$ cat config.mk
export PLATFORM = ihp-sg13g2
export DESIGN_NAME = fwd_hazard_ctrl
export DESIGN_NICKNAME = d
export VERILOG_FILES = /design/src/rtl/pipe_pkg.sv /design/src/rtl/fwd_match.sv /design/src/rtl/fwd_hazard_ctrl.sv
export SDC_FILE = /design/constraint.sdc
export NUM_CORES = 1
export LEC_CHECK = 0
export ABC_AREA = 1
export BUFFER_PORTS_ARGS = -buffer_cell sg13g2_buf_2
export CAP_MARGIN = 40
export CORE_MARGIN = 22
export CORE_UTILIZATION = 55
export CTS_BUF_LIST = sg13g2_buf_8 sg13g2_buf_16
export CTS_CLUSTER_DIAMETER = 200
export DETAILED_ROUTE_END_ITERATION = 6
export PLACE_DENSITY = 0.95
export SETUP_SLACK_MARGIN = 0.02
export SLEW_MARGIN = 20
export SYNTH_ARGS = -nofsm -noshare
export SYNTH_HDL_FRONTEND = slang
export SYNTH_SLANG_ARGS = --single-unit
$ cat constraint.sdc
create_clock -name clk -period 2.4 [get_ports clk]
set_input_delay 0.24 -clock clk [delete_from_list [all_inputs] [get_ports clk]]
set_output_delay 0.24 -clock clk [all_outputs]
set_load 0.05 [all_outputs]
$ cat src/rtl/pipe_pkg.sv
`default_nettype none
// ============================================================================
// Module   : pipe_pkg
// Brief    : Shared types and constants for the operand-stage pipeline control
//            (forward-select encoding, EX/MEM stage records, PC register index).
// Revision : 1.0 - initial release
// ============================================================================
package pipe_pkg;

    // Register address width the stage records are built with
    localparam int PKG_REG_AW = 4;

    // Architectural register that holds the PC; it is never forwarded
    localparam int unsigned PC_REG_DEFAULT = 15;

    // Operand-mux select encoding shared with the datapath
    typedef enum logic [1:0] {
        FWD_RF      = 2'b00,  // regfile read
        FWD_ALU     = 2'b01,  // ALU result of the instruction in EX
        FWD_LDR     = 2'b10,  // load data of the instruction in MEM
        FWD_SPECIAL = 2'b11   // pc_out on A, constant zero on shift
    } fwd_sel_e;

    // Instruction occupying EX: may produce an ALU result and/or a load
    typedef struct packed {
        logic                  valid;
        logic                  alu_wen;
        logic [PKG_REG_AW-1:0] alu_dest;
        logic                  ldr_wen;
        logic [PKG_REG_AW-1:0] ldr_dest;
    } ex_stage_t;

    // Instruction occupying MEM: only its load result is still outstanding
    typedef struct packed {
        logic                  valid;
        logic                  ldr_wen;
        logic [PKG_REG_AW-1:0] ldr_dest;
    } mem_stage_t;

endpackage
`default_nettype wire

$ cat src/rtl/fwd_match.sv
`default_nettype none
// ============================================================================
// Module   : fwd_match
// Brief    : Per-source operand forward select. Priority: special (PC on A,
//            zero on unused shift) > EX ALU result > MEM load data > regfile.
// Revision : 1.0 - initial release
// ============================================================================
module fwd_match
    import pipe_pkg::*;
#(
    parameter int          REG_AW    = 4,
    parameter int unsigned PC_REG    = 15,
    parameter bit          PC_RULE   = 1'b0,   // source A: PC read selects pc_out
    parameter bit          ZERO_RULE = 1'b0    // shift source: unused selects zero
) (
    input  logic [REG_AW-1:0] src_addr,
    input  logic              src_used,
    input  logic              ex_valid,
    input  logic              ex_alu_wen,
    input  logic [REG_AW-1:0] ex_alu_dest,
    input  logic              mem_valid,
    input  logic              mem_ldr_wen,
    input  logic [REG_AW-1:0] mem_ldr_dest,
    output fwd_sel_e          sel
);

    localparam logic [REG_AW-1:0] PC_IDX = PC_REG[REG_AW-1:0];

    logic w_not_pc;

    // Priority select; EX is checked before MEM because it is the newer producer
    always_comb begin
        sel      = FWD_RF;
        w_not_pc = (src_addr != PC_IDX);
        if (PC_RULE && src_used && !w_not_pc) begin
            sel = FWD_SPECIAL;
        end else if (ZERO_RULE && !src_used) begin
            sel = FWD_SPECIAL;
        end else if (!src_used) begin
            sel = FWD_RF;
        end else if (w_not_pc && ex_valid && ex_alu_wen && (ex_alu_dest == src_addr)) begin
            sel = FWD_ALU;
        end else if (w_not_pc && mem_valid && mem_ldr_wen && (mem_ldr_dest == src_addr)) begin
            sel = FWD_LDR;
        end
    end

endmodule
`default_nettype wire

$ cat src/rtl/fwd_hazard_ctrl.sv
`default_nettype none
// ============================================================================
// Module   : fwd_hazard_ctrl
// Brief    : Operand-capture stage controller. Tracks EX/MEM producers, drives
//            operand forward selects and capture enables, stalls one cycle on
//            load-use, handles branch flush and counts stall cycles.
// Revision : 1.0 - initial release
// ============================================================================
module fwd_hazard_ctrl
    import pipe_pkg::*;
#(
    parameter int          REG_AW = PKG_REG_AW,   // must match the stage records
    parameter int unsigned PC_REG = PC_REG_DEFAULT,
    parameter int          CNT_W  = 16
) (
    input  logic              clk,
    input  logic              rst_n,
    input  logic              issue_valid,
    input  logic [REG_AW-1:0] a_addr,
    input  logic [REG_AW-1:0] b_addr,
    input  logic [REG_AW-1:0] s_addr,
    input  logic              a_used,
    input  logic              b_used,
    input  logic              s_used,
    input  logic              alu_wen,
    input  logic [REG_AW-1:0] alu_dest,
    input  logic              ldr_wen,
    input  logic [REG_AW-1:0] ldr_dest,
    input  logic              flush,
    output logic [1:0]        sel_A_in,
    output logic [1:0]        sel_B_in,
    output logic [1:0]        sel_shift_in,
    output logic              en_A,
    output logic              en_B,
    output logic              en_S,
    output logic              issue_accept,
    output logic              stall,
    output logic [CNT_W-1:0]  stall_count
);

    localparam logic [REG_AW-1:0] PC_IDX = PC_REG[REG_AW-1:0];

    ex_stage_t         ex_q,  ex_d;
    mem_stage_t        mem_q, mem_d;
    logic [CNT_W-1:0]  stall_count_q, stall_count_d;

    fwd_sel_e          w_sel_a, w_sel_b, w_sel_s;
    logic              w_raw_a, w_raw_b, w_raw_s;
    logic              w_stall, w_accept;

    fwd_match #(
        .REG_AW(REG_AW), .PC_REG(PC_REG), .PC_RULE(1'b1), .ZERO_RULE(1'b0)
    ) u_match_a (
        .src_addr(a_addr), .src_used(a_used),
        .ex_valid(ex_q.valid), .ex_alu_wen(ex_q.alu_wen), .ex_alu_dest(ex_q.alu_dest),
        .mem_valid(mem_q.valid), .mem_ldr_wen(mem_q.ldr_wen), .mem_ldr_dest(mem_q.ldr_dest),
        .sel(w_sel_a)
    );

    fwd_match #(
        .REG_AW(REG_AW), .PC_REG(PC_REG), .PC_RULE(1'b0), .ZERO_RULE(1'b0)
    ) u_match_b (
        .src_addr(b_addr), .src_used(b_used),
        .ex_valid(ex_q.valid), .ex_alu_wen(ex_q.alu_wen), .ex_alu_dest(ex_q.alu_dest),
        .mem_valid(mem_q.valid), .mem_ldr_wen(mem_q.ldr_wen), .mem_ldr_dest(mem_q.ldr_dest),
        .sel(w_sel_b)
    );

    fwd_match #(
        .REG_AW(REG_AW), .PC_REG(PC_REG), .PC_RULE(1'b0), .ZERO_RULE(1'b1)
    ) u_match_s (
        .src_addr(s_addr), .src_used(s_used),
        .ex_valid(ex_q.valid), .ex_alu_wen(ex_q.alu_wen), .ex_alu_dest(ex_q.alu_dest),
        .mem_valid(mem_q.valid), .mem_ldr_wen(mem_q.ldr_wen), .mem_ldr_dest(mem_q.ldr_dest),
        .sel(w_sel_s)
    );

    // Load-use detection against the EX load; flush overrides the stall.
    // issue_accept is also held low while reset is asserted.
    always_comb begin
        w_raw_a  = a_used && (a_addr != PC_IDX) && (ex_q.ldr_dest == a_addr);
        w_raw_b  = b_used && (b_addr != PC_IDX) && (ex_q.ldr_dest == b_addr);
        w_raw_s  = s_used && (s_addr != PC_IDX) && (ex_q.ldr_dest == s_addr);
        w_stall  = issue_valid && ex_q.valid && ex_q.ldr_wen &&
                   (w_raw_a || w_raw_b || w_raw_s) && !flush;
        w_accept = rst_n && issue_valid && !w_stall && !flush;
    end

    // Next-state: EX takes the issue or a bubble, MEM takes EX unless flushed
    always_comb begin
        ex_d = '0;
        if (w_accept) begin
            ex_d.valid    = 1'b1;
            ex_d.alu_wen  = alu_wen;
            ex_d.alu_dest = alu_dest;
            ex_d.ldr_wen  = ldr_wen;
            ex_d.ldr_dest = ldr_dest;
        end
        mem_d.valid    = ex_q.valid && !flush;
        mem_d.ldr_wen  = ex_q.ldr_wen;
        mem_d.ldr_dest = ex_q.ldr_dest;
        stall_count_d  = stall_count_q;
        if (w_stall && (stall_count_q != '1)) begin
            stall_count_d = stall_count_q + CNT_W'(1);
        end
    end

    // Stage registers and stall counter
    always_ff @(posedge clk or negedge rst_n) begin
        if (!rst_n) begin
            ex_q          <= '0;
            mem_q         <= '0;
            stall_count_q <= '0;
        end else begin
            ex_q          <= ex_d;
            mem_q         <= mem_d;
            stall_count_q <= stall_count_d;
        end
    end

    assign sel_A_in     = w_sel_a;
    assign sel_B_in     = w_sel_b;
    assign sel_shift_in = w_sel_s;
    assign en_A         = w_accept;
    assign en_B         = w_accept;
    assign en_S         = w_accept;
    assign issue_accept = w_accept;
    assign stall        = w_stall;
    assign stall_count  = stall_count_q;

endmodule
`default_nettype wire

==> flow_metrics.tcl, run 1 <==
set metrics [dict create \
    total_power_mw 1.27 \
    endpoint_kind "flip-flop" \
    numCtsBuffers 9 \
    dieHeight_um 122 \
    syn2layout_area_growth_pct 22.3 \
    antenna_found_initial 0 \
    fin_util_pct 70.0 \
    cts_tree "done" \
    start_util_pct 57.2 \
    outcome "complete, no violations" \
    yosys_register_bits 33 \
    routed_via_density 5.94 \
    hold_path_class "reg -> reg" \
    placed_area_mm2 0.00389 \
    yosysTopAreaCellShare_pct 47.8 \
    crit_fanout 7 \
    arrival_ns 1.97 \
    rows 20 \
    grt-ovfl-total 0 \
    cp_cell_sequence "nand2_2, nor3_2, nand4_1, nor3_2, nand3_1, nor3_2, nand2_2, nand2_2, buf_1, nand2_1, o21ai_1" \
    clkLatencyLatePin_ns 0.16 \
    synth_comb_area_leader "simple AND/OR/NAND/NOR gates" \
    yosys_warnings 1 \
    drtIter0Drc 92 \
    dpl.cell_count 272 \
    synth-compound-area-share_pct 7.29 \
    ant_nets 0 \
    clock.fmax_ghz 0.516 \
    worstMarginPinSlew_ns 0.287 \
    ios 56 \
    synth_area_mm2 0.00339 \
    port_buffers 55 \
    max_stage_delay_ns 0.27 \
    cts_resized 0 \
    gp_congestion 0.535 \
    startpoint_type "flip-flop" \
    cts.path.max_buffers 2 \
    routed_wl_um 7220 \
    stdcell_count 288 \
    synth_nets 243 \
    nets 312 \
    antenna_cells 0 \
    drive_above_1_share_pct 24.7 \
    path_class "reg -> reg" \
    yosysSeqAreaShare_pct 47.8 \
    layout_commonest_cell "buf_2" \
    muxShareOfSynthArea_pct 0 \
    postCtsHoldBufs 0 \
    whs_ns 0.223 \
    vias 1710 \
    final_area_mm2 0.00414 \
    grt_pass1_wl_um 11400 \
    critical_path.top_delay_family "simple AND/OR/NAND/NOR gates" \
    path_clk_slew_ns 0.03 \
    setup-violations-final 0 \
    p_leak_nw 138 \
    hold_viol 0 \
    die_area_mm2 0.0150 \
    drv_slew 0 \
    tns_ns 0 \
    final_cell_mix "buf_2 (55), dfrbpq_1 (33), inv_1 (32)" \
    grt_pass1_vias 1739 \
    synth_xor_area_share_pct 14.1 \
    cts_max_level 3 \
    fanout_violations 0 \
    die_w_um 122 \
    coreArea_mm2 0.00591 \
    p_per_area_mw_per_mm2 307 \
    vdd_drop_max_mv 2.81 \
    drv_cap 0 \
    netlist_instances 214 \
    postSynthAreaPerCell_um2 15.8 \
    rsz0062_at_grt "no" \
    clock-skew-final_ns 0.00241 \
    wl_per_cell_um 25.1 \
    cts_setup_buffers 0 \
    synthSimpleGateAreaFrac_pct 25.2 \
    fin_ws_ns 0.460 \
    synth_cell_type_count 25 \
    cp_num_buf_inv 1 \
    taps 0 \
    dp_slack_ns 0.532 \
    drt_pass1_iterations 4 \
    place_hpwl_um 5530 \
    cp.required_ns 2.43 \
    grt_start_max_net_pins 9 \
    crit_slowest_cell "nand4_1" \
    root_buffer "buf_8" \
    synth.area.top_cells "dfrbpq_1 (48%), xnor2_1 (9.4%), nand2_1 (5.1%)" \
    relSlewSlack_pct 88.6 \
    min_period_over_period_pct 80.8 \
    cts_sinks 33 \
    gr-usage-all-layers_pct 6.76 \
    synth.largest_area_cell "dfrbpq_1" \
    min_period_ns 1.94 \
    drc 0 \
]
## synthesized netlist by cell type, drive strengths merged
master / count
nand2: 27
a22oi: 2
a221oi: 3
and2: 12
dfrbpq: 33
nand4: 12
inv: 25
nand3b: 1
or2: 1
xnor2: 22
nor2: 10
nor3: 8
o21ai: 13
nor4: 5
buf: 5
and3: 2
nand2b: 3
nor2b: 6
nand3: 6
xor2: 11
a21oi: 7
## sequential cells by signal (all words and copies together), names as in the netlist
register and count:
mem_q 6, ex_q 11, stall_count 16
## where the power goes
group	switching, mW	total [mW]	internal [mW]
clock network	0.154	0.437	0.283
logic	0.0463	0.0795	0.0332
registers	0.00526	0.754	0.749
## layout make-up
class	count	area, um^2
clock buffers	9	212
clock inverters	7	38.1
fillers	274	1770
inverters	25	136
multi-input cells	151	1580
flip-flops and latches	33	1620
repair buffers	63	557
## cell families (layout without fill, tap and decap cells)
kind of cell / count (synthesis) / in the layout
AND/OR/NAND/NOR: 93 / 93
buffers and inverters: 30 / 104
XOR/XNOR: 33 / 33
AO/OA/AOI/OAI: 25 / 25
flip-flops: 33 / 33
## path summary, 6_finish.rpt
check / slack, ns / startpoint / end / cells past startpoint
setup / recovery: 0.46 / stall_count[0] / stall_count[3] / 11
hold / removal: 0.22 / ex_q[4] / mem_q[4] / 0
setup reg to reg: 0.46 / stall_count[0] / stall_count[3] / 11
hold reg to reg: 0.22 / ex_q[4] / mem_q[4] / 0
max in group asynchronous: 1.58 / rst_n / stall_count[12] / 3
min in group asynchronous: 0.30 / rst_n / ex_q[5] / 1
## worst register-to-register path: stages, from the launching register on
cell      delay, ns
dfrbpq_1       0.23
nand2_2        0.10
nor3_2         0.16
nand4_1        0.27
nor3_2         0.15
nand3_1        0.18
nor3_2         0.15
nand2_2        0.14
nand2_2        0.12
buf_1          0.17
nand2_1        0.09
o21ai_1        0.06
## layer usage
metal / vias up / global-route usage (%) / routed length (um)
Metal5: - / 0 / 0
Metal3: 83 / 9.30 / 2830
Metal1: 879 / - / -
Metal2: 748 / 19.0 / 3990
Metal4: 0 / 0 / 406
No activity file was read; power rests on OpenSTA's default activity.
==> inputs of run 2 (changes only) <==
- CORE_UTILIZATION: 55 -> 48
- PLACE_DENSITY: 0.95 -> 0.88
- clock period: 2.4 -> 1.7 ns (I/O delays scaled with it)
==> flow_metrics.tcl, run 2 (synthesized netlist as in run 1, its figures left out) <==
set metrics [dict create \
    hold_path_class "in -> reg" \
    coreArea_mm2 0.00695 \
    arrival_ns 1.60 \
    syn2layout_area_growth_pct 24.1 \
    grt_use_metal2_pct 17.6 \
    cts.path.max_buffers 2 \
    stdcell_count 295 \
    die_area_mm2 0.0164 \
    die_w_um 128 \
    hold_viol 0 \
    drtIter0Drc 84 \
    drc 0 \
    rows 22 \
    root_buffer "buf_8" \
    numCtsBuffers 9 \
    clock-skew-final_ns 0.00178 \
    relSlewSlack_pct 90.4 \
    wl_per_cell_um 23.2 \
    grt_pass1_vias 1623 \
    r2r_cells 10 \
    placed_area_mm2 0.00392 \
    taps 0 \
    grt_pass1_wl_um 10600 \
    routed_via_density 5.53 \
    fanout_violations 0 \
    cts_max_level 3 \
    grt-busiest-layer "Metal2" \
    place_hpwl_um 5630 \
    r2r_setup_slack_ns 0.14 \
    antenna_found_initial 0 \
    final_area_mm2 0.00420 \
    dieHeight_um 128 \
    drv_slew 0 \
    grt_start_max_net_pins 9 \
    ant_nets 0 \
    startpoint_type "flip-flop" \
    layout_commonest_cell "buf_2" \
    antenna_cells 0 \
    drive_above_1_share_pct 24.7 \
    largest_register_ffs 16 \
    routed_wl_um 6860 \
    vias 1630 \
    outcome "complete, no violations" \
    crit_fanout 6 \
    cts_sinks 33 \
    p_leak_nw 193 \
    min_period_ns 1.56 \
    gr-usage-all-layers_pct 6.00 \
    fin_util_pct 60.5 \
    grt_use_metal3_pct 7.66 \
    p_per_area_mw_per_mm2 425 \
    use_metal4_pct 0.0884 \
    grt-ovfl-total 0 \
    worstMarginPinSlew_ns 0.240 \
    cp-startpoint "stall_count[0]" \
    setup-violations-final 0 \
    crit_end "stall_count[11]" \
    port_buffers 55 \
    r2r_start "stall_count[0]" \
    cts_tree "done" \
    ios 56 \
    path_clk_slew_ns 0.02 \
    worstReg2RegEnd "stall_count[11]" \
    vdd_drop_max_mv 1.83 \
    clkLatencyLatePin_ns 0.16 \
    dpl.cell_count 276 \
    endpoint_kind "flip-flop" \
    gp_congestion 0.511 \
    rsz0062_at_grt "yes" \
    drt_pass1_iterations 4 \
    drv_cap 0 \
    nets 319 \
    cp.required_ns 1.73 \
    final_cell_mix "buf_2 (56), dfrbpq_1 (33), inv_1 (32)" \
    tns_ns 0 \
    path_class "reg -> reg" \
    start_util_pct 48.7 \
    clock.fmax_ghz 0.639 \
    min_period_over_period_pct 92.0 \
]
[run 2: changes by cell type in the layout (fill, tap and decap cells not counted), sizes merged]
cell	delta
buf	+7
[run 2: critical path: stages (launching register included)]
cell      delay, ns
dfrbpq_1       0.23
nand2_2        0.10
nor3_2         0.11
nand4_1        0.20
nor3_2         0.14
nand3_1        0.15
nor3_2         0.14
nand2_2        0.08
buf_1          0.12
nand2_1        0.07
xnor2_1        0.09
[run 2: area by class of cell]
type	instances	area, um^2
Fill cell	381	2750
Sequential cell	33	1620
Multi-Input combinational cell	151	1580
Timing Repair Buffer	70	617
Clock buffer	9	212
Inverter	25	136
Clock inverter	7	38.1
[run 2: report_power, final]
part / switching, mW / internal [mW] / total, mW
registers: 0.00696 / 1.06 / 1.06
clock network: 0.208 / 0.400 / 0.608
logic: 0.0640 / 0.0478 / 0.112
total: 0.279 / 1.51 / 1.78
[run 2: worst min path at each step]
stage	from	endpoint	slack, ns	cells after the start
3_3_place_gp	ex_q[4]	mem_q[4]	0.20	0
3_5_place_dp	ex_q[4]	mem_q[4]	0.20	0
6_report	flush	mem_q[5]	0.16	2
5_1_grt	flush	mem_q[5]	0.15	2
4_1_cts	flush	mem_q[5]	0.15	2
2_1_floorplan	ex_q[4]	mem_q[4]	0.19	0
[run 2: routing by layer]
metal | share of wire (%) | up-vias | wire length (um)
Metal5 | 0 | - | 0
Metal4 | 2.0 | 0 | 134
Metal2 | 61 | 706 | 4150
Metal3 | 38 | 28 | 2570
Metal1 | - | 896 | -
[run 2: stage by stage]
step	hold WS [ns]	worst slack, ns	power [mW]
final	0.158	0.136	1.78
after global routing	0.147	-0.00127	1.83
after CTS	0.148	0.0221	1.79
after detailed placement	0.197	0.0308	1.18
after global placement	0.196	0.150	1.18
after floorplan	0.193	0.0490	1.12
[run 2: repair_timing]
item / CTS / global route
hold buffers: 0 / 0
gates resized for setup: 0 / 3
setup endpoints to repair: 0 / 18
setup buffers: 0 / 3
==> inputs of run 3 (changes only) <==
- MAX_ROUTING_LAYER: not set -> Metal4
==> flow_metrics.tcl, run 3 (synthesized netlist as in run 1, its figures left out) <==
set metrics [dict create \
    outcome "complete, no violations" \
    routed_via_density 5.60 \
    coreArea_mm2 0.00695 \
    endpoint_kind "flip-flop" \
    clock-skew-final_ns 0.00188 \
    min_period_ns 1.58 \
    cp.required_ns 1.74 \
    nets 319 \
    wl_metal3_um 2570 \
    worstMarginPinSlew_ns 0.235 \
    die_area_mm2 0.0164 \
    die_w_um 128 \
    clock.fmax_ghz 0.634 \
    hold_path_class "in -> reg" \
    crit_fanout 7 \
    min_period_over_period_pct 92.7 \
    drt_pass1_iterations 4 \
    dr_wl_metal4_um 160 \
    path_clk_slew_ns 0.03 \
    rsz0062_at_grt "yes" \
    grt_pass1_vias 1632 \
    dpl.cell_count 276 \
    vdd_drop_max_mv 1.83 \
    stdcell_count 295 \
    p_per_area_mw_per_mm2 425 \
    drtIter0Drc 132 \
    antenna_cells 0 \
    relSlewSlack_pct 90.6 \
    hold_viol 0 \
    wl_metal2_um 4160 \
    path_class "reg -> reg" \
    grt_pass1_wl_um 10700 \
    cts.path.max_buffers 2 \
    ant_nets 0 \
    final_cell_mix "buf_2 (56), dfrbpq_1 (33), inv_1 (32)" \
    syn2layout_area_growth_pct 24.1 \
    fin_util_pct 60.5 \
    place_hpwl_um 5630 \
    drc 0 \
    drive_above_1_share_pct 24.7 \
    cts_max_level 3 \
    fanout_violations 0 \
    layout_commonest_cell "buf_2" \
    largest_register_ffs 16 \
    clkLatencyLatePin_ns 0.17 \
    antenna_found_initial 0 \
    max_stage_delay_ns 0.23 \
    p_leak_nw 193 \
    root_buffer "buf_8" \
    start_util_pct 48.7 \
    tns_ns 0 \
    cp_cell_sequence "nand2_2, nor3_2, nand4_1, nor3_2, nand3_1, nor3_2, nand2_2, nand2_2, buf_2, nand2_1, o21ai_1" \
    grt_start_max_net_pins 9 \
    total_power_mw 1.79 \
    port_buffers 55 \
    rows 22 \
    vias 1652 \
    drv_slew 0 \
    gp_congestion 0.633 \
    drv_cap 0 \
    cp_num_buf_inv 1 \
    taps 0 \
    routed_wl_um 6890 \
    setup-violations-final 0 \
    wl_per_cell_um 23.4 \
    critical_path.top_delay_family "simple AND/OR/NAND/NOR gates" \
    cts_tree "done" \
    numCtsBuffers 9 \
    postCtsHoldBufs 0 \
    gr-usage-all-layers_pct 8.36 \
    startpoint_type "flip-flop" \
    ios 56 \
    crit_slowest_cell "dfrbpq_1" \
    cts_sinks 33 \
    grt-ovfl-total 0 \
    arrival_ns 1.62 \
    dieHeight_um 128 \
]
## run 3: path summary, 6_finish.rpt
| path | from | end | slack (ns) | depth (start not counted) |
|---|---|---|---|---|
| max | stall_count[0] | stall_count[1] | 0.12 | 11 |
| min | flush | mem_q[5] | 0.15 | 2 |
| max reg2reg | stall_count[0] | stall_count[1] | 0.12 | 11 |
| min reg2reg | ex_q[4] | mem_q[4] | 0.22 | 0 |
| max in group asynchronous | rst_n | stall_count[9] | 0.95 | 3 |
| min in group asynchronous | rst_n | ex_q[5] | 0.22 | 1 |
## run 3: worst register-to-register path, stage by stage (launching register included)
cell      delay [ns]
dfrbpq_1        0.23
nand2_2         0.10
nor3_2          0.11
nand4_1         0.21
nor3_2          0.14
nand3_1         0.15
nor3_2          0.14
nand2_2         0.08
nand2_2         0.07
buf_2           0.12
nand2_1         0.06
o21ai_1         0.04
## run 3: metal layers
layer,GRT usage (%),part of all wire (%)
Metal5,-,0
Metal4,0.0884,2.3
Metal3,7.66,37
Metal2,17.6,60
## run 3: layout make-up
cell class                 instances  area, um^2
fill                             381        2750
sequential                        33        1620
multi-input combinational        151        1580
timing repair buffer              70         617
clock buffer                       9         212
inverter                          25         136
clock inverter                     7        38.1
## run 3: report_power, final
part / switching (mW) / total, mW / internal [mW]
registers: 0.00687 / 1.06 / 1.06
clock network: 0.210 / 0.610 / 0.400
logic: 0.0643 / 0.112 / 0.0478
total: 0.281 / 1.79 / 1.51
## run 3: through the flow
stage	instance area, um^2	setup WS, ns	hold WS [ns]
after floorplan	3390	0.0490	0.193
after global placement	3920	0.150	0.196
after detailed placement	3920	0.0308	0.197
after CTS	4170	0.0221	0.148
after global routing	4200	-0.00133	0.147
final	4200	0.123	0.154
## run 3: what timing repair did
item	in CTS	in global routing
setup buffers	0	3
setup endpoints to repair	0	18
endpoints found under the hold margin	0	0
resized for setup	0	3
